--- src/rtl/bitty_pkg.sv ---
// bitty_pkg: constants and types shared by the bitty core sequencing logic.
//   - Opcode encodings carried in instr[1:0].
//   - Branch condition encodings carried in instr[3:2].
//   - Sequencer state enum.
//   - branch_taken(): branch condition evaluation against the last ALU result.
package bitty_pkg;

    localparam logic [1:0] OP_RR   = 2'd0;
    localparam logic [1:0] OP_IMM  = 2'd1;
    localparam logic [1:0] OP_BR   = 2'd2;
    localparam logic [1:0] OP_HALT = 2'd3;

    localparam logic [1:0] BR_EQ = 2'd0;
    localparam logic [1:0] BR_GT = 2'd1;
    localparam logic [1:0] BR_LT = 2'd2;

    typedef enum logic [2:0] {
        IDLE       = 3'd0,
        FETCH_WAIT = 3'd1,
        EXECUTE    = 3'd2,
        UPDATE     = 3'd3,
        HALT       = 3'd4
    } seq_state_t;

    // Each condition code selects one exact full-width value of the last ALU
    // result; condition 3 has no value and is never taken.
    function automatic logic branch_taken(input logic [1:0]  cond,
                                          input logic [15:0] last_result);
        logic taken;
        taken = 1'b0;
        case (cond)
            BR_EQ:   taken = (last_result == 16'd0);
            BR_GT:   taken = (last_result == 16'd1);
            BR_LT:   taken = (last_result == 16'd2);
            default: taken = 1'b0;
        endcase
        return taken;
    endfunction

endpackage

--- src/rtl/branch_resolve.sv ---
// branch_resolve: combinational next-PC computation for the UPDATE step.
// Ports:
//   i_pc          current program counter
//   i_is_branch   executing instruction is a branch (opcode OP_BR)
//   i_cond        branch condition field, instr[3:2]
//   i_target      branch target field, instr[11:4]
//   i_last_result last latched ALU result
//   o_next_pc     PC value to load at the end of UPDATE
//   o_taken       branch taken indication
module branch_resolve
    import bitty_pkg::*;
(
    input  logic [7:0]  i_pc,
    input  logic        i_is_branch,
    input  logic [1:0]  i_cond,
    input  logic [7:0]  i_target,
    input  logic [15:0] i_last_result,
    output logic [7:0]  o_next_pc,
    output logic        o_taken
);

    logic [7:0] w_pc_inc;

    // 8-bit add wraps naturally: 8'hFF + 1 = 8'h00.
    assign w_pc_inc  = i_pc + 8'd1;
    assign o_taken   = i_is_branch && branch_taken(i_cond, i_last_result);
    assign o_next_pc = o_taken ? i_target : w_pc_inc;

endmodule

--- src/rtl/pc_sequencer.sv ---
// pc_sequencer: owns the 8-bit PC and steps each instruction through
// FETCH_WAIT -> EXECUTE -> UPDATE for the bitty core.
// Ports:
//   clk, reset            clock (rising edge) and synchronous active-high reset
//   run                   level enable, sampled only in IDLE and UPDATE
//   mem_req / mem_addr    fetch request and address (address = pc)
//   mem_valid / mem_rdata one-cycle fetch response with instruction word
//   instr / instr_valid   registered instruction and one-cycle pulse on entry to EXECUTE
//   alu_done / alu_result ALU completion pulse and result
//   pc                    current program counter
//   halted                high in HALT
//   fetch_err / exec_err  sticky timeout flags
//   o_dbg_state           current sequencer state
// Handshake: mem_req stays high for the whole of FETCH_WAIT; a fetch completes
// on the first cycle mem_req and mem_valid are both high. mem_valid in any
// other state is ignored. alu_done is accepted only in EXECUTE for ALU opcodes,
// including the first EXECUTE cycle in which instr_valid is high.
module pc_sequencer
    import bitty_pkg::*;
#(
    parameter logic [7:0] RESET_PC      = 8'h00,
    parameter int         FETCH_TIMEOUT = 16,   // must be >= 1
    parameter int         EXEC_TIMEOUT  = 64    // must be >= 1
) (
    input  logic        clk,
    input  logic        reset,
    input  logic        run,
    output logic        mem_req,
    output logic [7:0]  mem_addr,
    input  logic        mem_valid,
    input  logic [15:0] mem_rdata,
    output logic [15:0] instr,
    output logic        instr_valid,
    input  logic        alu_done,
    input  logic [15:0] alu_result,
    output logic [7:0]  pc,
    output logic        halted,
    output logic        fetch_err,
    output logic        exec_err,
    output seq_state_t  o_dbg_state
);

    // Counter value on the last permitted cycle of each wait state.
    localparam logic [15:0] FETCH_LIMIT = 16'(FETCH_TIMEOUT - 1);
    localparam logic [15:0] EXEC_LIMIT  = 16'(EXEC_TIMEOUT - 1);

    seq_state_t  r_state;
    seq_state_t  w_state_next;
    logic [7:0]  r_pc;
    logic [15:0] r_instr;
    logic [15:0] r_last_result;
    logic [15:0] r_fetch_cnt;
    logic [15:0] r_exec_cnt;
    logic        r_instr_valid;
    logic        r_fetch_err;
    logic        r_exec_err;

    logic        w_fetch_accept;
    logic        w_fetch_timeout;
    logic        w_alu_accept;
    logic        w_exec_timeout;
    logic        w_pc_load;
    logic [7:0]  w_next_pc;
    logic        w_br_taken;

    branch_resolve u_branch_resolve (
        .i_pc          (r_pc),
        .i_is_branch   (r_instr[1:0] == OP_BR),
        .i_cond        (r_instr[3:2]),
        .i_target      (r_instr[11:4]),
        .i_last_result (r_last_result),
        .o_next_pc     (w_next_pc),
        .o_taken       (w_br_taken)
    );

    // State register.
    always_ff @(posedge clk) begin
        if (reset) begin
            r_state <= IDLE;
        end else begin
            r_state <= w_state_next;
        end
    end

    // Next-state and control strobes.
    always_comb begin
        w_state_next    = r_state;
        w_fetch_accept  = 1'b0;
        w_fetch_timeout = 1'b0;
        w_alu_accept    = 1'b0;
        w_exec_timeout  = 1'b0;
        w_pc_load       = 1'b0;
        case (r_state)
            IDLE: begin
                if (run) begin
                    w_state_next = FETCH_WAIT;
                end
            end
            FETCH_WAIT: begin
                // A response on the final permitted cycle still wins.
                if (mem_valid) begin
                    w_fetch_accept = 1'b1;
                    w_state_next   = EXECUTE;
                end else if (r_fetch_cnt == FETCH_LIMIT) begin
                    w_fetch_timeout = 1'b1;
                    w_state_next    = HALT;
                end
            end
            EXECUTE: begin
                case (r_instr[1:0])
                    OP_RR, OP_IMM: begin
                        if (alu_done) begin
                            w_alu_accept = 1'b1;
                            w_state_next = UPDATE;
                        end else if (r_exec_cnt == EXEC_LIMIT) begin
                            w_exec_timeout = 1'b1;
                            w_state_next   = HALT;
                        end
                    end
                    OP_BR:   w_state_next = UPDATE;
                    default: w_state_next = HALT;
                endcase
            end
            UPDATE: begin
                w_pc_load    = 1'b1;
                w_state_next = run ? FETCH_WAIT : IDLE;
            end
            HALT: begin
                w_state_next = HALT;
            end
            default: begin
                w_state_next = IDLE;
            end
        endcase
    end

    // Datapath registers driven by the FSM strobes.
    always_ff @(posedge clk) begin
        if (reset) begin
            r_pc          <= RESET_PC;
            r_instr       <= 16'd0;
            r_last_result <= 16'd0;
            r_fetch_cnt   <= 16'd0;
            r_exec_cnt    <= 16'd0;
            r_instr_valid <= 1'b0;
            r_fetch_err   <= 1'b0;
            r_exec_err    <= 1'b0;
        end else begin
            r_instr_valid <= w_fetch_accept;
            if (w_fetch_accept) begin
                r_instr <= mem_rdata;
            end
            if (w_alu_accept) begin
                r_last_result <= alu_result;
            end
            if (w_pc_load) begin
                r_pc <= w_next_pc;
            end
            if (w_fetch_timeout) begin
                r_fetch_err <= 1'b1;
            end
            if (w_exec_timeout) begin
                r_exec_err <= 1'b1;
            end
            // Counters measure cycles spent in the current wait state and
            // restart from zero whenever that state is (re)entered.
            if ((r_state == FETCH_WAIT) && (w_state_next == FETCH_WAIT)) begin
                r_fetch_cnt <= r_fetch_cnt + 16'd1;
            end else begin
                r_fetch_cnt <= 16'd0;
            end
            if ((r_state == EXECUTE) && (w_state_next == EXECUTE)) begin
                r_exec_cnt <= r_exec_cnt + 16'd1;
            end else begin
                r_exec_cnt <= 16'd0;
            end
        end
    end

    assign mem_req     = (r_state == FETCH_WAIT);
    assign mem_addr    = r_pc;
    assign instr       = r_instr;
    assign instr_valid = r_instr_valid;
    assign pc          = r_pc;
    assign halted      = (r_state == HALT);
    assign fetch_err   = r_fetch_err;
    assign exec_err    = r_exec_err;
    assign o_dbg_state = r_state;

endmodule

--- config.mk ---
export PLATFORM = ihp-sg13g2
export DESIGN_NAME = pc_sequencer
export DESIGN_NICKNAME = d
export VERILOG_FILES = /design/src/rtl/bitty_pkg.sv /design/src/rtl/branch_resolve.sv /design/src/rtl/pc_sequencer.sv
export SDC_FILE = /design/constraint.sdc
export NUM_CORES = 1
export LEC_CHECK = 0
export ABC_AREA = 1
export BUFFER_PORTS_ARGS = -buffer_cell sg13g2_buf_1
export CAP_MARGIN = 20
export CORE_MARGIN = 22
export CORE_UTILIZATION = 40
export DETAILED_ROUTE_END_ITERATION = 8
export HOLD_SLACK_MARGIN = 0.06
export PLACE_DENSITY = 0.59
export SLEW_MARGIN = 15
export SYNTH_ARGS = -nofsm -noshare
export SYNTH_HDL_FRONTEND = slang
export SYNTH_SLANG_ARGS = --single-unit
export TNS_END_PERCENT = 1
--- constraint.sdc ---
create_clock -name clk -period 2.75 [get_ports clk]
set_input_delay 0.275 -clock clk [delete_from_list [all_inputs] [get_ports clk]]
set_output_delay 0.275 -clock clk [all_outputs]
set_load 0.02 [all_outputs]
==> flow_metrics.env, run 1 <==
export IMPL_clkSlewWorstSetupHoldPaths_ns=0.03
export IMPL_tightest_slew_ns=0.376
export IMPL_drcViolationCount=0
export IMPL_syn_area_um2=6680
export IMPL_cts_htree_levels=4
export IMPL_die_area_um2=30000
export IMPL_num_rows=34
export IMPL_synth_warnings=1
export IMPL_min_period_ns=1.70
export IMPL_tap_cells=0
export IMPL_fp_dieW_um=173
export IMPL_layout_common_cells="buf_1, dfrbpq_1, tiehi"
export IMPL_grt_pass1_vias=3189
export IMPL_postRouteAntennaNets=0
export IMPL_cts_sinks=78
export IMPL_place_hpwl_mm=9.57
export IMPL_ys_flop_type="dfrbpq_1"
export IMPL_dr_pass1_iters=4
export IMPL_comb_power_share=0.046
export IMPL_ys_ff_latch=78
export IMPL_syn_to_final_growth_pct=22.2
export IMPL_drtIter0Drc=109
export IMPL_post_cts_setup_buffer_count=0
export IMPL_tns_ns=0
export IMPL_rsz0062_at_grt="no"
export IMPL_synth_avg_cell_area_um2=15.7
export IMPL_cts_resized=0
export IMPL_grt_pass1_wl_mm=19.4
export IMPL_hold_viol=0
export IMPL_cap_violations=0
export IMPL_relSlewSlack=0.850
export IMPL_grtUsageTotal=0.0562
export IMPL_portBuffers=76
export IMPL_cts_made_buffers=17
export IMPL_criticalPathCategory="reg2reg"
export IMPL_antennaDiodeCount=0
export IMPL_syn_inst=426
export IMPL_seqPwrFrac=0.650
export IMPL_fin_nets=632
export IMPL_grt_overflow=0
export IMPL_num_vias=3090
export IMPL_vdd_drop_max_v=0.00489
export IMPL_fp_dieH_um=173
export IMPL_start_util=0.402
export IMPL_wire_per_inst_um=20.2
export IMPL_outcome="complete, but fails checks"
export IMPL_tritoncts="done"
export IMPL_final_common_cell="buf_1"
export IMPL_ys_types=28
export IMPL_max_freq_mhz=590
export IMPL_p_switching_uw=386
export IMPL_powerDensity_nw_per_um2=297
export IMPL_routed_wl_mm=12.0
export IMPL_yosys_area_top_type="dfrbpq_1"
export IMPL_failed_checks="fanout limit"
export IMPL_drv_fanout=1
export IMPL_finalSetupViolCount=0
export IMPL_cts_buffer_depth=2
export IMPL_hold_class="in2reg"
export IMPL_yosys_top_cells_area="dfrbpq_1, a21oi_1, inv_1, o21ai_1, nor2_1"
export IMPL_skew_ns=0.00570
export IMPL_leakage_nw=554
export IMPL_seq_area_frac_synth=0.572
export IMPL_nFillCells=990
export IMPL_end_kind="flop"
export IMPL_synth_top_area_share=0.572
export IMPL_antenna_found_initial=0
export IMPL_cts_hold_buf=0
export IMPL_p_int_mw=2.04
export IMPL_core_area_um2=16600
export IMPL_viasPerCell=5.19
export IMPL_clockRootBuffer="buf_4"
export IMPL_power_mw=2.43
export IMPL_slew_violations=0
export IMPL_power_share_switching=0.159
export IMPL_worstPathMaxFanout=8
export IMPL_pin_count=77
export IMPL_cp_arrival_ns=1.90
export IMPL_min_period_over_period=0.617
export IMPL_required_ns=2.95
export IMPL_drive_gt1_frac=0.0555
export IMPL_grt_max_degree=17
export IMPL_critPathLaunchType="flop"
export IMPL_clk_latency_ns=0.33
export IMPL_pwr_share_clk=0.304
export IMPL_place_gp_congestion=0.559
==> synth_stat cells (2+ instances only) <==
cell type and number:
nor2b_1 7, nor4_1 5, dfrbpq_1 78, a21oi_1 48, a21o_1 2, o21ai_1 38
nand2b_1 2, nand3_1 13, nor3_2 6, nor2b_2 2, nand2_2 4, nor2_1 47
inv_1 71, nor3_1 32, a221oi_1 4, buf_1 19, nand4_1 7, nand2_1 31
==> layout make-up <==
type / instances / area, µm² / share of cell area
multi-input combinational: 254 / 2290 / 0.280
timing repair buffer: 93 / 675 / 0.0827
inverter: 73 / 412 / 0.0505
clock buffer: 17 / 392 / 0.0480
clock inverter: 2 / 10.9 / 0.00133
tie: 78 / 566 / 0.0693
sequential: 78 / 3820 / 0.468
==> per-layer routing <==
metal | vias up | routed length [µm] | share of wire | GRT usage
Metal5 | - | 0 | 0 | 0
Metal1 | 1710 | - | - | -
Metal3 | 20 | 5520 | 0.46 | 0.0924
Metal2 | 1360 | 6430 | 0.54 | 0.138
Metal4 | 0 | 65 | 0.0054 | 0
==> state kept, by name (all words and copies together) (netlist names) <==
name / flops
mem_addr: 8
exec_err: 1
fetch_err: 1
r_last_result: 16
r_exec_cnt: 16
o_dbg_state: 3
instr_valid: 1
instr: 16
r_fetch_cnt: 16
==> cell families (layout without fill, tap and decap cells) <==
family | Yosys count | after routing | synth area share
simple gates | 162 | 162 | 0.213
buf+inv | 93 | 185 | 0.0845
compound gates | 92 | 92 | 0.129
flops | 78 | 78 | 0.572
other cells | 1 | 78 | 0.00109
==> final timing paths <==
| kind | slack (ns) | to | depth (start not counted) | start |
|---|---|---|---|---|
| setup / recovery | 1.05 | r_last_result[14]$_SDFFE_PP0P_ | 8 | o_dbg_state[1]$_SDFF_PP0_ |
| hold / removal | 0.15 | r_last_result[9]$_SDFFE_PP0P_ | 3 | alu_result[9] |
| setup reg to reg | 1.05 | r_last_result[14]$_SDFFE_PP0P_ | 8 | o_dbg_state[1]$_SDFF_PP0_ |
| hold reg to reg | 0.28 | r_fetch_cnt[0]$_SDFF_PP0_ | 1 | r_fetch_cnt[0]$_SDFF_PP0_ |
==> power groups by stage <==
stage | combinational, mW | clock (mW) | sequential [mW]
6_report | 0.112 | 0.738 | 1.58
5_1_grt | 0.129 | 0.802 | 1.58
4_1_cts | 0.112 | 0.761 | 1.58
3_5_place_dp | 0.112 | 0 | 1.59
3_3_place_gp | 0.111 | 0 | 1.59
2_1_floorplan | 0.0596 | 0 | 1.60
==> metrics by stage <==
step	cells	hold WS (ns)	setup WS, ns	util	instance area, µm²
after floorplan	503	0.257	1.41	-	7240
after global placement	576	0.271	1.08	0.468	7760
after detailed placement	576	0.276	1.06	0.468	7760
after CTS	595	0.132	1.05	0.492	8160
after global routing	595	0.121	0.839	0.492	8160
final	595	0.149	1.05	0.492	8160
==> critical path: stages (launching register included) <==
cell	delay [ns]
dfrbpq_1	0.23
inv_1	0.07
nor3_1	0.31
nand2_1	0.29
buf_1	0.19
buf_1	0.14
buf_1	0.16
o21ai_1	0.12
a21oi_1	0.05
No activity file was read; power rests on OpenSTA's default activity.
==> run 2, diff against run 1 <==
--- a/config.mk
+++ b/config.mk
@@ -5,14 +5,14 @@
 export SDC_FILE = /design/constraint.sdc
 export NUM_CORES = 1
 export LEC_CHECK = 0
-export ABC_AREA = 1
+export ABC_AREA = 0
 export BUFFER_PORTS_ARGS = -buffer_cell sg13g2_buf_1
 export CAP_MARGIN = 20
 export CORE_MARGIN = 22
 export CORE_UTILIZATION = 40
 export DETAILED_ROUTE_END_ITERATION = 8
 export HOLD_SLACK_MARGIN = 0.06
-export PLACE_DENSITY = 0.59
+export PLACE_DENSITY = 0.61
 export SLEW_MARGIN = 15
 export SYNTH_ARGS = -nofsm -noshare
 export SYNTH_HDL_FRONTEND = slang
==> constraint.sdc (replaced) <==
create_clock -name clk -period 1.5 [get_ports clk]
set_input_delay 0.15 -clock clk [delete_from_list [all_inputs] [get_ports clk]]
set_output_delay 0.15 -clock clk [all_outputs]
set_load 0.02 [all_outputs]
==> flow_metrics.env, run 2 <==
export IMPL_fp_dieW_um=176
export IMPL_synth_warnings=1
export IMPL_dr_wl_metal4_um=260
export IMPL_comb_power_share=0.069
export IMPL_min_from="run"
export IMPL_end_kind="flop"
export IMPL_slew_violations=0
export IMPL_powerDensity_nw_per_um2=514
export IMPL_slowest_stage="dfrbpq_1"
export IMPL_cts_sinks=78
export IMPL_min_period_over_period=0.846
export IMPL_grtUsageTotal=0.0618
export IMPL_drive_gt1_frac=0.0404
export IMPL_final_common_cell="buf_1"
export IMPL_hold_viol=0
export IMPL_wire_per_inst_um=21.7
export IMPL_rrSetupSlack_ns=0.23
export IMPL_syn_inst=416
export IMPL_failed_checks="fanout limit"
export IMPL_path_cells="nand2b_1, nor2_1, and2_1, buf_1, nand2_1, a21oi_1"
export IMPL_cp_depth=6
export IMPL_max_freq_mhz=788
export IMPL_outcome="complete, but fails checks"
export IMPL_worstPathMaxFanout=7
export IMPL_drcViolationCount=0
export IMPL_syn_area_um2=6960
export IMPL_cts_buffer_depth=2
export IMPL_metal3_length_mm=5.64
export IMPL_relSlewSlack=0.888
export IMPL_ff2ff_path_depth=6
export IMPL_postRouteAntennaNets=0
export IMPL_seqPwrFrac=0.637
export IMPL_start_util=0.412
export IMPL_leakage_nw=533
export IMPL_cts_htree_levels=4
export IMPL_viasPerCell=5.14
export IMPL_syn_to_final_growth_pct=28.6
export IMPL_p_switching_uw=763
export IMPL_whs_path_depth=4
export IMPL_critPathLaunchType="flop"
export IMPL_grt_pass1_vias=3334
export IMPL_fp_dieH_um=176
export IMPL_clk_latency_ns=0.34
export IMPL_die_area_um2=30900
export IMPL_place_gp_congestion=0.534
export IMPL_holdPathEnd="o_dbg_state[0]$_SDFF_PP0_"
export IMPL_ys_types=31
export IMPL_fin_nets=656
export IMPL_vdd_drop_max_v=0.00846
export IMPL_cap_violations=0
export IMPL_grt_max_degree=17
export IMPL_tns_ns=0
export IMPL_pin_count=77
export IMPL_holdWs_ns=0.0874
export IMPL_wl_metal2_mm=7.54
export IMPL_rr_endpoint="instr[7]$_SDFFE_PP0P_"
export IMPL_tightest_slew_ns=0.282
export IMPL_synth_top_area_share=0.549
export IMPL_hold_class="in2reg"
export IMPL_core_area_um2=16900
export IMPL_dr_pass1_iters=4
export IMPL_synth_most_common_cell="nand2_1"
export IMPL_skew_ns=0.00300
export IMPL_nFillCells=988
export IMPL_synth_commonest_cells="nand2_1, dfrbpq_1, a21oi_1, nor2_1, xor2_1"
export IMPL_placed_cells=567
export IMPL_required_ns=1.71
export IMPL_rsz0062_at_grt="no"
export IMPL_power_share_switching=0.166
export IMPL_antenna_found_initial=0
export IMPL_cp_arrival_ns=1.48
export IMPL_r2r_start="o_dbg_state[0]$_SDFF_PP0_"
export IMPL_routed_wl_mm=13.4
export IMPL_finalSetupViolCount=0
export IMPL_pwr_share_clk=0.294
export IMPL_clkSlewWorstSetupHoldPaths_ns=0.03
export IMPL_drtIter0Drc=152
export IMPL_grt_overflow=0
export IMPL_num_vias=3182
export IMPL_layout_cells_non_filler=619
export IMPL_criticalPathCategory="reg2reg"
export IMPL_place_hpwl_mm=10.5
export IMPL_min_period_ns=1.27
export IMPL_tritoncts="done"
export IMPL_seq_area_frac_synth=0.549
export IMPL_antennaDiodeCount=0
export IMPL_worst_path_buf_inv=1
export IMPL_slowest_delay_ns=0.25
export IMPL_synth_avg_cell_area_um2=16.7
export IMPL_cp_top_family="simple AND/OR/NAND/NOR gates"
export IMPL_clockRootBuffer="buf_4"
export IMPL_drv_fanout=1
export IMPL_portBuffers=76
export IMPL_p_int_mw=3.83
export IMPL_placed_area_um2=8010
export IMPL_post_cts_setup_buffer_count=0
export IMPL_layout_common_cells="buf_1, nand2_1, dfrbpq_1, tiehi"
export IMPL_tap_cells=0
export IMPL_ys_flop_type="dfrbpq_1"
export IMPL_yosys_top_cells_area="dfrbpq_1, nand2_1, a21oi_1, nor2_1, xor2_1"
export IMPL_ys_ff_latch=78
export IMPL_fin_area_um2=8950
export IMPL_cts_made_buffers=17
export IMPL_grt_pass1_wl_mm=21.7
export IMPL_yosys_area_top_type="dfrbpq_1"
export IMPL_num_rows=34
run 2: cell types whose count changed after synthesis, moves of 14 or more:
| cell | change |
|---|---|
| nor3_1 | -21 |
| xor2_1 | +17 |
| xnor2_1 | +14 |
| o21ai_1 | -28 |
| nand2_1 | +50 |
| and2_1 | +14 |
| inv_1 | -64 |
run 2: logic make-up (layout without fill, tap and decap cells):
kind of cell | count (synthesis) | in the layout | share of synthesized area
xor+xnor | 31 | 31 | 0.0647
other cells | 1 | 78 | 0.00104
buf+inv | 33 | 159 | 0.0396
simple gates | 213 | 213 | 0.264
compound gates | 59 | 59 | 0.0787
mux | 1 | 1 | 0.00261
flops | 78 | 78 | 0.549
run 2: worst reg2reg max path: cells and delay by family (launching register included):
family,cells,stage delay (ns)
buf+inv,1,0.18
flops,1,0.25
compound gates,1,0.08
simple gates,4,0.62
run 2: cell type report:
class / count / area (µm²) / share of cell area
timing repair buffer: 133 / 1260 / 0.141
clock inverter: 2 / 10.9 / 0.00122
clock buffer: 17 / 392 / 0.0438
inverter: 7 / 38.1 / 0.00426
tie: 78 / 566 / 0.0633
sequential: 78 / 3820 / 0.427
multi-input combinational: 304 / 2860 / 0.319
run 2: layer usage:
metal	track usage	up-vias	share of wire
Metal1	-	1785	-
Metal5	0	-	0
Metal4	0	0	0.019
Metal2	0.162	1360	0.56
Metal3	0.0933	37	0.42
run 2: how the worst max path moves through the flow:
stage,startpoint,end
2_1_floorplan,o_dbg_state[0]$_SDFF_PP0_,instr[10]$_SDFFE_PP0P_
3_3_place_gp,o_dbg_state[0]$_SDFF_PP0_,instr[7]$_SDFFE_PP0P_
3_5_place_dp,o_dbg_state[0]$_SDFF_PP0_,instr[7]$_SDFFE_PP0P_
4_1_cts,o_dbg_state[0]$_SDFF_PP0_,instr[7]$_SDFFE_PP0P_
5_1_grt,o_dbg_state[0]$_SDFF_PP0_,instr[14]$_SDFFE_PP0P_
6_report,o_dbg_state[0]$_SDFF_PP0_,instr[7]$_SDFFE_PP0P_
run 2: power groups by stage:
| stage | registers (mW) | logic, mW | clock network [mW] |
|---|---|---|---|
| after detailed placement | 2.96 | 0.267 | 0 |
| after floorplan | 2.97 | 0.154 | 0 |
| after CTS | 2.93 | 0.320 | 1.39 |
| after global routing | 2.93 | 0.354 | 1.47 |
| after global placement | 2.96 | 0.265 | 0 |
| final | 2.93 | 0.318 | 1.35 |
run 2: through the flow:
step           worst slack [ns]  power (mW)  utilization
2_1_floorplan             0.303        3.12            -
3_3_place_gp              0.258        3.22        0.474
3_5_place_dp              0.233        3.22        0.474
4_1_cts                   0.215        4.64        0.529
5_1_grt                   0.130        4.76        0.529
6_report                  0.231        4.60        0.529
run 2: repair_timing:
| action | 4_1_cts | 5_1_grt |
|---|---|---|
| hold endpoints to repair | 33 | 0 |
| resized for setup | 0 | 0 |
| hold buffers | 33 | 0 |
==> run 3, diff against run 2 <==
==> constraint.sdc (replaced) <==
create_clock -name clk -period 1.1 [get_ports clk]
set_input_delay 0.11 -clock clk [delete_from_list [all_inputs] [get_ports clk]]
set_output_delay 0.11 -clock clk [all_outputs]
set_load 0.02 [all_outputs]
==> flow_metrics.env, run 3 (synthesized netlist as in run 2, its figures left out) <==
export IMPL_grtUsageTotal=0.0662
export IMPL_start_util=0.412
export IMPL_tns_ns=-0.0193
export IMPL_num_rows=34
export IMPL_place_hpwl_mm=11.0
export IMPL_worst_slack_ns=-0.0193
export IMPL_finalSetupViolCount=1
export IMPL_r2r_start="r_fetch_cnt[2]$_SDFF_PP0_"
export IMPL_clk_latency_ns=0.34
export IMPL_utilization=0.576
export IMPL_vdd_drop_max_v=0.0234
export IMPL_drv_fanout=1
export IMPL_layout_common_cells="buf_1, nand2_1, tiehi"
export IMPL_fin_nets=713
export IMPL_comb_power_share=0.078
export IMPL_relSlewSlack=0.915
export IMPL_p_switching_mw=1.12
export IMPL_wire_per_inst_um=21.1
export IMPL_leakage_nw=500
export IMPL_power_share_switching=0.171
export IMPL_skew_ns=0.00293
export IMPL_slowest_stage="nor4_2"
export IMPL_fp_dieW_um=176
export IMPL_seqPwrFrac=0.610
export IMPL_criticalPathCategory="reg2reg"
export IMPL_dr_pass1_iters=4
export IMPL_min_period_ns=1.12
export IMPL_clockRootBuffer="buf_4"
export IMPL_placed_cells=620
export IMPL_cp_top_family="simple AND/OR/NAND/NOR gates"
export IMPL_multi_input_area_um2=2980
export IMPL_tightest_slew_ns=0.214
export IMPL_busiest_layer="Metal2"
export IMPL_pwr_share_clk=0.312
export IMPL_postRouteAntennaNets=0
export IMPL_layout_cells_non_filler=689
export IMPL_grtUsagemetal4=0
export IMPL_final_common_cell="buf_1"
export IMPL_routed_wl_mm=14.5
export IMPL_outcome="complete, but fails checks"
export IMPL_nFillCells=919
export IMPL_pre_cts_ws_ns=-0.0249
export IMPL_fin_area_um2=9740
export IMPL_drtIter0Drc=129
export IMPL_antennaDiodeCount=0
export IMPL_powerDensity_nw_per_um2=669
export IMPL_worst_path_buf_inv=0
export IMPL_use_metal3=0.103
export IMPL_viasPerCell=5.04
export IMPL_syn_to_final_growth_pct=39.9
export IMPL_grt_overflow=0
export IMPL_regArea_um2=3850
export IMPL_cp_arrival_ns=1.33
export IMPL_min_from="run"
export IMPL_drcViolationCount=0
export IMPL_place_gp_congestion=0.534
export IMPL_path_cells="nand4_1, nor4_2, nand4_1, xor2_1, nor2_2"
export IMPL_drive_gt1_frac=0.116
export IMPL_fp_dieH_um=176
export IMPL_max_freq_mhz=893
export IMPL_p_int_mw=5.40
export IMPL_grt_pass1_vias=3732
export IMPL_num_vias=3471
export IMPL_clkSlewWorstSetupHoldPaths_ns=0.03
export IMPL_grt_pass1_wl_mm=23.2
export IMPL_cts_buffer_depth=2
export IMPL_pin_count=77
export IMPL_required_ns=1.32
export IMPL_critPathLaunchType="flop"
export IMPL_tap_cells=0
export IMPL_grt_util_metal2=0.169
export IMPL_cts_htree_levels=4
export IMPL_end_kind="flop"
export IMPL_min_period_over_period=1.02
export IMPL_cap_violations=0
export IMPL_cp_common_cell="nand4_1"
export IMPL_failed_checks="fanout limit, setup timing"
export IMPL_critical_path_startpoint="r_fetch_cnt[2]$_SDFF_PP0_"
export IMPL_slowest_delay_ns=0.24
export IMPL_placed_area_um2=8470
export IMPL_hold_class="in2reg"
export IMPL_hold_viol=0
export IMPL_grt_max_degree=17
export IMPL_antenna_found_initial=0
export IMPL_worstPathMaxFanout=5
export IMPL_cts_sinks=78
export IMPL_slew_violations=0
export IMPL_portBuffers=76
export IMPL_cts_made_buffers=17
export IMPL_die_area_um2=30900
export IMPL_core_area_um2=16900
export IMPL_tritoncts="done"
export IMPL_rsz0062_at_grt="yes"
-- run 3: layout make-up --
| cell class | count | share of cell area |
|---|---|---|
| tie cells | 78 | 0.0581 |
| repair buffers | 190 | 0.186 |
| clock inverters | 2 | 0.00112 |
| flip-flops and latches | 78 | 0.395 |
| multi-input cells | 304 | 0.306 |
| inverters | 7 | 0.00391 |
| clock buffers | 30 | 0.0499 |
-- run 3: power by group through the flow --
| stage | Sequential (mW) | Combinational, mW | Clock, mW |
|---|---|---|---|
| 2_1_floorplan | 4.05 | 0.211 | 0 |
| 3_3_place_gp | 4.01 | 0.408 | 0 |
| 3_5_place_dp | 4.02 | 0.412 | 0 |
| 4_1_cts | 3.97 | 0.493 | 2.08 |
| 5_1_grt | 3.98 | 0.560 | 2.19 |
| 6_report | 3.98 | 0.506 | 2.03 |
-- run 3: path summary, 6_finish.rpt --
| kind | end | slack, ns | cells after the start |
|---|---|---|---|
| setup / recovery | r_fetch_cnt[15]$_SDFF_PP0_ | -0.02 | 5 |
| hold / removal | o_dbg_state[0]$_SDFF_PP0_ | 0.1 | 4 |
| setup reg to reg | r_fetch_cnt[15]$_SDFF_PP0_ | -0.02 | 5 |
| hold reg to reg | instr[14]$_SDFFE_PP0P_ | 0.30 | 2 |
-- run 3: metal layers --
| metal | wire length [µm] | up-vias |
|---|---|---|
| Metal1 | - | 1915 |
| Metal2 | 7970 | 1508 |
| Metal3 | 6310 | 48 |
| Metal4 | 237 | 0 |
| Metal5 | 0 | - |
-- run 3: stage by stage --
stage	hold slack [ns]	power (mW)
finish	0.0986	6.52
global route	0.103	6.74
CTS	0.0922	6.54
detailed placement	0.281	4.43
global placement	0.275	4.42
floorplan	0.216	4.26
-- run 3: what timing repair did --
item,CTS,global route
setup endpoints to repair,16,67
pin swaps,5,17
gates resized for setup,11,35
hold endpoints to repair,33,0
hold buffers,34,0
setup buffers,2,1
-- run 3: worst register-to-register path: stages, from the launching register on --
cell	delay (ns)
dfrbpq_2	0.19
nand4_1	0.18
nor4_2	0.24
nand4_1	0.19
xor2_1	0.15
nor2_2	0.05
